--- src/rtl/regfile_pkg.sv ---
// regfile_pkg: shared defaults and index-width helper for the scoreboarded register file
package regfile_pkg;
  localparam int DEF_DATA_W = 8;
  localparam int DEF_NUM_REGS = 4;
  function automatic int addr_w(input int n);
    return n > 1 ? $clog2(n) : 1;
  endfunction
endpackage

--- src/rtl/regfile_scoreboard.sv ---
// regfile_scoreboard: per-register busy bits with reserve-at-issue / clear-at-writeback
// Ports: clk, reset (async, active-high); write_enable/reg_write clear a busy bit;
// rsv_enable/rsv_reg request a reservation; rsv_ok/stall report acceptance; busy_vec is the state.
module regfile_scoreboard import regfile_pkg::*; #(
  parameter int NUM_REGS = DEF_NUM_REGS,
  parameter bit ZERO_REG = 1'b0,
  localparam int ADDR_W = addr_w(NUM_REGS)
) (
  input  logic                clk,
  input  logic                reset,
  input  logic                write_enable,
  input  logic [ADDR_W-1:0]   reg_write,
  input  logic                rsv_enable,
  input  logic [ADDR_W-1:0]   rsv_reg,
  output logic                rsv_ok,
  output logic                stall,
  output logic [NUM_REGS-1:0] busy_vec
);
  localparam logic [ADDR_W:0] LIM = (ADDR_W+1)'(NUM_REGS);
  logic [NUM_REGS-1:0] busy, busy_nxt;
  logic rsv_valid, rsv_zero;
  assign rsv_valid = {1'b0, rsv_reg} < LIM;
  assign rsv_zero = ZERO_REG && rsv_reg == '0;
  // a busy register may be re-reserved only when its current producer retires this cycle
  assign rsv_ok = rsv_enable && rsv_valid &&
                  (rsv_zero || !busy[rsv_reg] || (write_enable && reg_write == rsv_reg));
  assign stall = rsv_enable && !rsv_ok;
  assign busy_vec = busy;
  // set has priority over clear: the new producer is still pending
  always_comb begin
    busy_nxt = '0;
    for (int i = 0; i < NUM_REGS; i++)
      busy_nxt[i] = (rsv_ok && !rsv_zero && rsv_reg == ADDR_W'(i)) ||
                    (busy[i] && !(write_enable && reg_write == ADDR_W'(i)));
  end
  always_ff @(posedge clk or posedge reset)
    if (reset) busy <= '0;
    else busy <= busy_nxt;
endmodule

--- src/rtl/regfile_sb.sv ---
// regfile_sb: N x W register file, two combinational reads, one write, bypass and busy scoreboard
// Ports: clk, reset (async, active-high); write_enable/reg_write/write_data writeback port;
// src1/src2 read indices with srcN_data/srcN_busy; rsv_enable/rsv_reg issue reservation,
// rsv_ok/stall acceptance; busy_vec registered busy bits.
module regfile_sb import regfile_pkg::*; #(
  parameter int DATA_W = DEF_DATA_W,
  parameter int NUM_REGS = DEF_NUM_REGS,
  parameter bit ZERO_REG = 1'b0,
  parameter bit BYPASS = 1'b1,
  localparam int ADDR_W = addr_w(NUM_REGS)
) (
  input  logic                clk,
  input  logic                reset,
  input  logic                write_enable,
  input  logic [ADDR_W-1:0]   reg_write,
  input  logic [DATA_W-1:0]   write_data,
  input  logic [ADDR_W-1:0]   src1,
  input  logic [ADDR_W-1:0]   src2,
  output logic [DATA_W-1:0]   src1_data,
  output logic [DATA_W-1:0]   src2_data,
  output logic                src1_busy,
  output logic                src2_busy,
  input  logic                rsv_enable,
  input  logic [ADDR_W-1:0]   rsv_reg,
  output logic                rsv_ok,
  output logic                stall,
  output logic [NUM_REGS-1:0] busy_vec
);
  localparam logic [ADDR_W:0] LIM = (ADDR_W+1)'(NUM_REGS);
  logic [DATA_W-1:0] regs [NUM_REGS];
  logic wr_ok;
  function automatic logic in_range(input logic [ADDR_W-1:0] a);
    return {1'b0, a} < LIM;
  endfunction
  function automatic logic is_zero(input logic [ADDR_W-1:0] a);
    return ZERO_REG && a == '0;
  endfunction
  // forwarding only applies to real, writable registers
  function automatic logic byp(input logic [ADDR_W-1:0] a);
    return BYPASS && write_enable && reg_write == a && in_range(a) && !is_zero(a);
  endfunction
  assign wr_ok = write_enable && in_range(reg_write) && !is_zero(reg_write);
  always_comb begin
    src1_data = !in_range(src1) || is_zero(src1) ? '0 : byp(src1) ? write_data : regs[src1];
    src2_data = !in_range(src2) || is_zero(src2) ? '0 : byp(src2) ? write_data : regs[src2];
    src1_busy = in_range(src1) && !byp(src1) && busy_vec[src1];
    src2_busy = in_range(src2) && !byp(src2) && busy_vec[src2];
  end
  always_ff @(posedge clk or posedge reset)
    if (reset) for (int i = 0; i < NUM_REGS; i++) regs[i] <= '0;
    else if (wr_ok) regs[reg_write] <= write_data;
  regfile_scoreboard #(.NUM_REGS(NUM_REGS), .ZERO_REG(ZERO_REG)) u_sb (
    .clk(clk),
    .reset(reset),
    .write_enable(write_enable),
    .reg_write(reg_write),
    .rsv_enable(rsv_enable),
    .rsv_reg(rsv_reg),
    .rsv_ok(rsv_ok),
    .stall(stall),
    .busy_vec(busy_vec)
  );
endmodule

--- config.mk ---
export PLATFORM = ihp-sg13g2
export DESIGN_NAME = regfile_sb
export DESIGN_NICKNAME = d
export VERILOG_FILES = /design/src/rtl/regfile_pkg.sv /design/src/rtl/regfile_scoreboard.sv /design/src/rtl/regfile_sb.sv
export SDC_FILE = /design/constraint.sdc
export NUM_CORES = 1
export LEC_CHECK = 0
export BUFFER_PORTS_ARGS = -buffer_cell sg13g2_buf_4
export CORE_ASPECT_RATIO = 1.1
export CORE_MARGIN = 24
export CORE_UTILIZATION = 57
export CTS_BUF_LIST = sg13g2_buf_8
export DETAILED_ROUTE_END_ITERATION = 8
export PLACE_DENSITY_LB_ADDON = 0.15
export SLEW_MARGIN = 25
export SYNTH_ARGS = -nofsm -noshare
export SYNTH_HDL_FRONTEND = slang
export SYNTH_SLANG_ARGS = --single-unit
--- constraint.sdc ---
create_clock -name clk -period 1.4 [get_ports clk]
set_input_delay 0.21 -clock clk [delete_from_list [all_inputs] [get_ports clk]]
set_output_delay 0.21 -clock clk [all_outputs]
set_load 0.01 [all_outputs]
==> key figures, run 1 <==
Status
  – Status: complete, no violations

Cells and area
  – Area grow syn2layout: 21.4%
  – Fin nets: 232
  – Ant. Diodes: 0
  – Share of layout cells above drive strength 1: 26.2%

Floorplan
  – Die area: 0.0171 mm2
  – # rows: 22
  – Tapcells: 0
  – Initial Util: 59.5%
  – I/O pins: 44
  – Core area: 0.00655 mm2
  – Die Ht: 135 um
  – Die X: 127 um

Place
  – Routability Congestion: 0.518
  – PortBufs: 43
  – DP HPWL: 5650 um

Yosys
  – Register area share after synthesis: 45.3%
  – Synthesized net count: 169
  – Synth Warn #: 1
  – Synth cell types: 20
  – Syn Area/Cell: 26.1 um2
  – Yosys top cell area share: 45.3%
  – Post-Synthesis Cells: 149
  – Most area-consuming cells after synthesis: dfrbpq_1 (45%), mux2_1 (22%), mux4_1 (19%)
  – Yosys reg bits: 36
  – Mapped cell area: 0.00389 mm2
  – Area leader, netlist: dfrbpq_1

Clock tree
  – H-tree depth: 3
  – Hold-fix buffers, CTS: 0
  – Clk buf depth: 2
  – # Post-CTS Setup Buffers: 0
  – Worst skew pair latency: 0.17 ns
  – CTS tree: built
  – Clock Sinks: 36
  – Post-cts resize count: 0
  – Total CTS buffers: 9
  – Root Buffer: buf_8
  – Clock-pin slew on the worst setup and hold paths: 0.03 ns

Detailed routing
  – Vias per cell: 6.83
  – Per-cell routed wire length: 34.8 um
  – First-pass iteration count of the detailed router: 4
  – Post-route ant nets: 0
  – Via Count: 1462
  – Post-route DRC: 0
  – Total wire length: 7450 um
  – Drt initial violations: 55

Critical path
  – CP endpoint kind: output port
  – Arrival @ worst endpoint: 1.06 ns
  – Crit Path Max Fanout: 8
  – Crit Path Class: primary input to output port
  – Startpoint Class: primary input
  – Worst endpoint required time: 1.19 ns

Hold path
  – Hold crit path type: primary input to register

STA
  – Slew Limit Fails: 0
  – Final Hold Vio Count: 0
  – Clock skew: 0 ns
  – Measured slew at the worst slew-check pin: 0.233 ns
  – Setup-failing EPs final: 0
  – Total negative slack: 0 ns
  – Final Cycle Share: 90.4%
  – RSZ-0062 raised after global routing: no
  – Min cycle time layout: 1.27 ns
  – Relative slew slack: 90.7%
  – Max-fanout violation count: 0
  – Achievable Freq: 790 MHz
  – Hold slack final: 0.248 ns

Global route
  – Largest net degree at the start of global routing: 9
  – GRT Total Usage: 6.54%
  – Vias in the first global route: 1593
  – Initial antenna violation count: 0
  – GR Overflow Total: 0
  – Global-route wire length before repair: 11700 um

Run
  – Max cap viols: 0

Power
  – Pwr/cell area: 680 mW/mm2
  – Leakage dissipation: 154 nW
  – Peak VDD IR: 3.88 mV
==> where the power goes <==
part	internal, mW	total, mW	switching (mW)
logic	0.466	0.709	0.243
registers	1.63	1.74	0.108
clock network	0.480	0.769	0.289
==> Yosys cell counts, drive strengths merged <==
master,n
dfrbpq,36
nand2b,1
nand3b,1
mux2,48
inv,2
and2,2
a21o,2
buf,10
a21oi,5
and3,1
mux4,19
nand2,3
nor2b,5
nand3,5
xnor2,6
nor2,1
or2,2
==> cell usage in the layout, fill, tap and decap left out, types with 3 or more instances in the layout <==
cell type	count
nand2_1	3
buf_1	16
xnor2_1	6
buf_8	9
buf_4	44
nand3_1	5
mux4_1	19
a21oi_1	5
nor2b_1	5
mux2_1	48
dfrbpq_1	36
inv_1	6
==> layer usage <==
metal   vias to the layer above  global-route usage, %  routed length, um
Metal1                      747                      -                  -
Metal2                      698                   17.6               4100
Metal3                       17                   9.59               3280
Metal4                        0                      0                 76
Metal5                        -                      0                  0
==> registers in the layout, indices dropped and copies added (netlist names) <==
name,count
regs,32
u_sb.busy_vec,4
==> through the flow <==
step                      instance area [um2]  cells  worst slack (ns)  power (mW)  utilization (%)
after floorplan                          3890    149             0.357        2.14                -
after global placement                   4490    201             0.167        2.44             68.7
after detailed placement                 4490    201             0.133        2.46             68.7
after CTS                                4730    214             0.128        3.24             72.2
after global routing                     4730    214            0.0751        3.35             72.2
final                                    4730    214             0.135        3.21             72.2
==> worst paths after layout <==
check / slack, ns / from / depth (start not counted) / endpoint
setup / recovery: 0.13 / src1[1] / 6 / src1_data[1]
max in group asynchronous: 0.72 / reset / 3 / regs[25]$_DFFE_PP0P_
min in group asynchronous: 0.38 / reset / 2 / regs[0]$_DFFE_PP0P_
setup reg to reg: 0.83 / u_sb.busy_vec[1]$_DFF_PP0_ / 2 / u_sb.busy_vec[1]$_DFF_PP0_
hold / removal: 0.25 / write_data[3] / 2 / regs[11]$_DFFE_PP0P_
hold reg to reg: 0.33 / regs[24]$_DFFE_PP0P_ / 1 / regs[24]$_DFFE_PP0P_
==> layout make-up <==
| type | count | area, um2 |
|---|---|---|
| multi-input cells | 101 | 1950 |
| fillers | 276 | 1820 |
| flip-flops and latches | 36 | 1760 |
| repair buffers | 62 | 773 |
| clock buffers | 9 | 212 |
| clock inverters | 4 | 21.8 |
| inverters | 2 | 10.9 |
==> worst max-delay path, stage by stage <==
cell	delay [ns]
buf_4	0.13
xnor2_1	0.12
nand3_1	0.12
buf_1	0.20
mux2_1	0.18
buf_4	0.10
==> cell families (layout without fill, tap and decap cells) <==
group	after synthesis	in the layout	share of synthesized area [%]
mux	67	67	41.0
flops	36	36	45.3
simple gates	21	21	4.99
buf+inv	12	77	4.71
compound gates	7	7	1.82
xor+xnor	6	6	2.24
(Power assumes the default switching activity.)
==> run 2: changes to the inputs <==
--- a/config.mk
+++ b/config.mk
@@ -6,9 +6,10 @@
 export NUM_CORES = 1
 export LEC_CHECK = 0
 export BUFFER_PORTS_ARGS = -buffer_cell sg13g2_buf_4
+export CAP_MARGIN = 40
 export CORE_ASPECT_RATIO = 1.1
 export CORE_MARGIN = 24
-export CORE_UTILIZATION = 57
+export CORE_UTILIZATION = 25
 export CTS_BUF_LIST = sg13g2_buf_8
 export DETAILED_ROUTE_END_ITERATION = 8
 export PLACE_DENSITY_LB_ADDON = 0.15
==> key figures, run 2 (synthesized netlist as in run 1, its figures left out) <==
STA
  – Measured slew at the worst slew-check pin: 0.233 ns
  – Min cycle time layout: 1.25 ns
  – Setup-failing EPs final: 0
  – Max-fanout violation count: 0
  – Achievable Freq: 802 MHz
  – Slew Limit Fails: 0
  – Relative slew slack: 90.7%
  – RSZ-0062 raised after global routing: no
  – Final Cycle Share: 89.0%
  – Final Hold Vio Count: 0
  – Final setup slack of the worst path: 0.153 ns
  – Total negative slack: 0 ns
  – Clock skew: 0 ns

Global route
  – GRT Total Usage: 4.25%
  – Initial antenna violation count: 0
  – GR Overflow Total: 0
  – Global-route wire length before repair: 13400 um
  – Vias in the first global route: 1645
  – Largest net degree at the start of global routing: 9

Critical path
  – Cell count of the worst reg-to-reg path: 2
  – Crit-path leading delay family: buffers and inverters
  – R2R setup slack: 0.80 ns
  – Ordered cell list for the critical path: buf_4, xnor2_1, nand3_1, buf_1, mux2_1, buf_4
  – CP endpoint kind: output port
  – Worst path max stage delay: 0.20 ns
  – Crit Path Max Fanout: 8
  – CP bufs+invs: 3
  – Startpoint Class: primary input
  – Critical R2R Launch: u_sb.busy_vec[1]$_DFF_PP0_
  – Crit Path Class: primary input to output port
  – Worst endpoint required time: 1.19 ns
  – Reg2Reg Capture Point: u_sb.busy_vec[1]$_DFF_PP0_
  – Crit-path slowest cell: buf_1
  – Crit path top cell by count: buf_4
  – Arrival @ worst endpoint: 1.04 ns

Floorplan
  – Tapcells: 0
  – Initial Util: 26.3%
  – I/O pins: 44
  – Die Ht: 179 um
  – Core area: 0.0148 mm2
  – Die area: 0.0299 mm2
  – # rows: 33
  – Die X: 167 um

Detailed routing
  – Drt initial violations: 43
  – Post-route ant nets: 0
  – Post-route DRC: 0
  – Total wire length: 9010 um
  – Via Count: 1436
  – Per-cell routed wire length: 41.5 um
  – Vias per cell: 6.62
  – First-pass iteration count of the detailed router: 4

Cells and area
  – Area grow syn2layout: 22.1%
  – Commonest non-fill, non-tap cell in the layout: mux2_1
  – Multi-input combinational cell area: 0.00195 mm2
  – Share of layout cells above drive strength 1: 25.8%
  – Fin nets: 235
  – Most frequent cells in the layout: mux2_1 (48), buf_4 (45), dfrbpq_1 (36)
  – Fill count: 951
  – Finished Cell Area: 0.00476 mm2
  – Ant. Diodes: 0
  – Most flop-heavy register: regs
  – Register area: 0.00176 mm2
  – Largest register FFs: 32

Hold path
  – Worst Hold Launch: write_data[5]
  – Hold crit path type: primary input to register
  – Hold EP: regs[13]$_DFFE_PP0P_
  – Worst Hold Depth: 2

Clock tree
  – Root Buffer: buf_8
  – Post-cts resize count: 0
  – Hold-fix buffers, CTS: 0
  – Total CTS buffers: 9
  – Clock-pin slew on the worst setup and hold paths: 0.03 ns
  – # Post-CTS Setup Buffers: 0
  – CTS tree: built
  – Clock Sinks: 36
  – Clk buf depth: 2
  – H-tree depth: 3
  – Worst skew pair latency: 0.17 ns

Status
  – Status: complete, no violations

Place
  – Routability Congestion: 0.511
  – PortBufs: 43
  – Place WS: 0.128 ns
  – Placed cell areas: 0.00452 mm2
  – DP HPWL: 6950 um

Power
  – Leakage dissipation: 661 nW
  – Pwr/cell area: 680 mW/mm2
  – Peak VDD IR: 3.12 mV

Run
  – Max cap viols: 0
run 2: cell count changes in the layout (fill, tap and decap cells not counted):
cell   previous run  this run
buf_1            16        19
buf_2             2         1
buf_4            44        45
run 2: final cells by class:
class	count	share of cell area, %
clock buffers	9	4.46
clock inverters	4	0.458
inverters	2	0.229
multi-input cells	101	40.9
flip-flops and latches	36	37.1
repair buffers	65	16.8
run 2: metal layers:
layer / wire length [um] / up-vias / GRT usage, %
Metal3: 3860 / 20 / 6.55
Metal5: 0 / - / 0
Metal1: - / 750 / -
Metal4: 140 / 0 / 0.0765
Metal2: 5010 / 666 / 10.9
run 2: stage by stage:
step / power, mW / hold WS, ns / instances / util, %
global route: 3.38 / 0.235 / 217 / 32.2
global placement: 2.47 / 0.319 / 204 / 30.6
floorplan: 2.14 / 0.308 / 149 / -
CTS: 3.27 / 0.240 / 217 / 32.2
detailed placement: 2.48 / 0.324 / 204 / 30.6
finish: 3.23 / 0.251 / 217 / 32.2
run 2: worst max-delay path by stage:
stage,start,to,cells after the start
after detailed placement,src2[1],src2_data[5],6
after floorplan,reset,regs[0]$_DFFE_PP0P_,1
after CTS,src2[1],src2_data[6],6
after global routing,src2[1],src2_data[3],6
final,src2[1],src2_data[6],6
after global placement,src2[1],src2_data[3],6
run 2: report_power, final:
group / switching [mW] / internal [mW]
clock network: 0.294 / 0.480
logic: 0.251 / 0.468
registers: 0.114 / 1.63
run 2: worst reg2reg max path, delay by kind of cell, from the launching register on:
| family | cells | stage delay (ns) |
|---|---|---|
| flops | 1 | 0.25 |
| simple gates | 2 | 0.24 |
==> run 3: changes to the inputs <==
--- a/config.mk
+++ b/config.mk
@@ -13,7 +13,8 @@
 export CTS_BUF_LIST = sg13g2_buf_8
 export DETAILED_ROUTE_END_ITERATION = 8
 export PLACE_DENSITY_LB_ADDON = 0.15
-export SLEW_MARGIN = 25
+export SLEW_MARGIN = 40
 export SYNTH_ARGS = -nofsm -noshare
 export SYNTH_HDL_FRONTEND = slang
+export SYNTH_HIERARCHICAL = 1
 export SYNTH_SLANG_ARGS = --single-unit
==> key figures, run 3 <==
Power
  – Clock power frac: 23.8%
  – Leakage dissipation: 695 nW
  – Peak VDD IR: 6.29 mV
  – NetSw: 0.640 mW
  – Internal Power: 2.57 mW
  – Logic pwr share: 22.2%
  – Switch share: 19.9%
  – Pwr/cell area: 670 mW/mm2
  – Final Power: 3.22 mW
  – Sequential share of power: 54.0%

Critical path
  – Startpoint Class: primary input
  – CP endpoint kind: output port
  – Crit path top cell by count: buf_4
  – Ordered cell list for the critical path: buf_4, xnor2_1, nand3_1, buf_2, mux2_1, buf_4
  – Worst endpoint required time: 1.19 ns
  – Crit-path leading delay family: buffers and inverters
  – Crit Path Max Fanout: 8
  – Arrival @ worst endpoint: 1.05 ns
  – Worst path max stage delay: 0.19 ns
  – Crit Path Class: primary input to output port
  – CP bufs+invs: 3
  – Crit-path slowest cell: buf_2

Run
  – Max cap viols: 0

Yosys
  – Synth cell types: 20
  – Count leader, synth: mux2_1
  – Compound-Gate Fraction of Synth Area: 2.25%
  – Mapped cell area: 0.00396 mm2
  – Synth Flop Type: dfrbpq_1
  – Yosys top cell area share: 44.6%
  – Post-synthesis simple-gate area fraction: 5.32%
  – Register area share after synthesis: 44.6%
  – Post-Synthesis Cells: 153
  – Top post-synthesis cells by count: mux2_1 (48), dfrbpq_1 (36), mux4_1 (19)
  – Syn Area/Cell: 25.9 um2
  – Synthesized net count: 173
  – Multiplexer share of the synthesized area: 40.3%
  – XOR/XNOR Fraction of Synth Area: 2.20%
  – Area leader, netlist: dfrbpq_1
  – Yosys reg bits: 36
  – Main combinational cell family by area after synthesis: multiplexers
  – Most area-consuming cells after synthesis: dfrbpq_1 (45%), mux2_1 (22%), mux4_1 (18%)
  – Synth Warn #: 4

Floorplan
  – Tapcells: 0
  – Die area: 0.0302 mm2
  – Die X: 168 um
  – Initial Util: 25.8%
  – I/O pins: 44
  – # rows: 34
  – Core area: 0.0154 mm2
  – Die Ht: 180 um

Clock tree
  – Clock Sinks: 36
  – Hold-fix buffers, CTS: 0
  – Post-cts resize count: 0
  – Root Buffer: buf_8
  – Clk buf depth: 2
  – # Post-CTS Setup Buffers: 0
  – H-tree depth: 3
  – Total CTS buffers: 9
  – Clock-pin slew on the worst setup and hold paths: 0.03 ns
  – Worst skew pair latency: 0.17 ns
  – CTS tree: built

Detailed routing
  – Via Count: 1444
  – Post-route DRC: 0
  – Vias per cell: 6.53
  – Post-route ant nets: 0
  – Drt initial violations: 75
  – Total wire length: 8410 um
  – Per-cell routed wire length: 38.0 um
  – First-pass iteration count of the detailed router: 4

STA
  – Setup-failing EPs final: 0
  – Max-fanout violation count: 0
  – Measured slew at the worst slew-check pin: 0.558 ns
  – Achievable Freq: 792 MHz
  – Clock skew: 0 ns
  – Final Cycle Share: 90.2%
  – Slew Limit Fails: 0
  – RSZ-0062 raised after global routing: no
  – Total negative slack: 0 ns
  – Final Hold Vio Count: 0
  – Relative slew slack: 77.8%
  – Min cycle time layout: 1.26 ns

Cells and area
  – Largest register FFs: 32
  – Area grow syn2layout: 21.3%
  – Most frequent cells in the layout: mux2_1 (48), buf_4 (44), dfrbpq_1 (36)
  – Commonest non-fill, non-tap cell in the layout: mux2_1
  – Ant. Diodes: 0
  – Most flop-heavy register: regs
  – Fin nets: 239
  – Share of layout cells above drive strength 1: 27.1%

Global route
  – Largest net degree at the start of global routing: 9
  – GRT Total Usage: 4.05%
  – Initial antenna violation count: 0
  – Vias in the first global route: 1658
  – Gr busiest metal: Metal2
  – GR Overflow Total: 0
  – Metal2 Use GR: 9.33%
  – Global-route wire length before repair: 12900 um
  – GR Layer Usage Metal4: 0%
  – Grt Metal3 use: 7.12%

Status
  – Status: complete, no violations

Place
  – PortBufs: 43
  – Routability Congestion: 0.523
  – DP HPWL: 6390 um

Hold path
  – Hold crit path type: primary input to register
-- run 3: cell count changes in the layout (fill, tap and decap cells not counted), moves of 2 or more --
cell     before  now
nor2b_1       5    0
buf_1        19   15
buf_2         1    5
o21ai_1       0    4
inv_1         6    9
a21oi_1       5    3
and2_1        2    4
nand3_1       5    7
nor3_2        0    2
or2_1         2    0
-- run 3: per-layer routing --
layer / wire length (um) / vias to the layer above / share of wire (%)
Metal4: 8 / 0 / 0.095
Metal1: - / 768 / -
Metal3: 4260 / 6 / 51
Metal2: 4140 / 670 / 49
Metal5: 0 / - / 0
-- run 3: area by class of cell --
cell class | count | area (um2)
inverters | 5 | 27.2
repair buffers | 64 | 793
multi-input cells | 103 | 1980
flip-flops and latches | 36 | 1760
clock inverters | 4 | 21.8
fillers | 990 | 10600
clock buffers | 9 | 212
-- run 3: through the flow --
stage	setup slack (ns)	std cells	cell area, um2	utilization [%]	hold slack, ns
4_1_cts	0.127	221	4800	31.2	0.229
6_report	0.138	221	4800	31.2	0.244
3_5_place_dp	0.128	208	4570	29.7	0.322
3_3_place_gp	0.122	208	4570	29.7	0.320
2_1_floorplan	0.428	153	3960	-	0.308
5_1_grt	0.0753	221	4800	31.2	0.238
-- run 3: power by group through the flow --
stage                     clock network (mW)  logic, mW  registers [mW]
after detailed placement                   0      0.727            1.75
after global placement                     0      0.729            1.75
after CTS                              0.783      0.732            1.74
final                                  0.766      0.715            1.73
after global routing                   0.832      0.777            1.76
after floorplan                            0      0.426            1.71
-- run 3: final timing paths --
path	to	from	slack, ns	depth (start not counted)
max reg2reg	u_sb/busy_vec[3]$_DFF_PP0_	u_sb/busy_vec[3]$_DFF_PP0_	0.85	2
min reg2reg	regs[24]$_DFFE_PP0P_	regs[24]$_DFFE_PP0P_	0.33	1
max	src2_data[0]	src2[1]	0.14	6
min	u_sb/busy_vec[2]$_DFF_PP0_	rsv_reg[1]	0.24	3
min in group asynchronous	u_sb/busy_vec[1]$_DFF_PP0_	reset	0.31	2
max in group asynchronous	regs[12]$_DFFE_PP0P_	reset	0.70	3
-- run 3: cells by family (layout without fill, tap and decap cells) --
group | Yosys count | in the layout
AND/OR/NAND/NOR | 21 | 21
flip-flops | 36 | 36
multiplexers | 67 | 67
buffers and inverters | 14 | 82
XOR/XNOR | 6 | 6
AO/OA/AOI/OAI | 9 | 9
-- run 3: worst reg2reg max path, stage by stage, from the launching register on --
cell      delay, ns
dfrbpq_1       0.24
a21oi_1        0.09
a21o_1         0.11
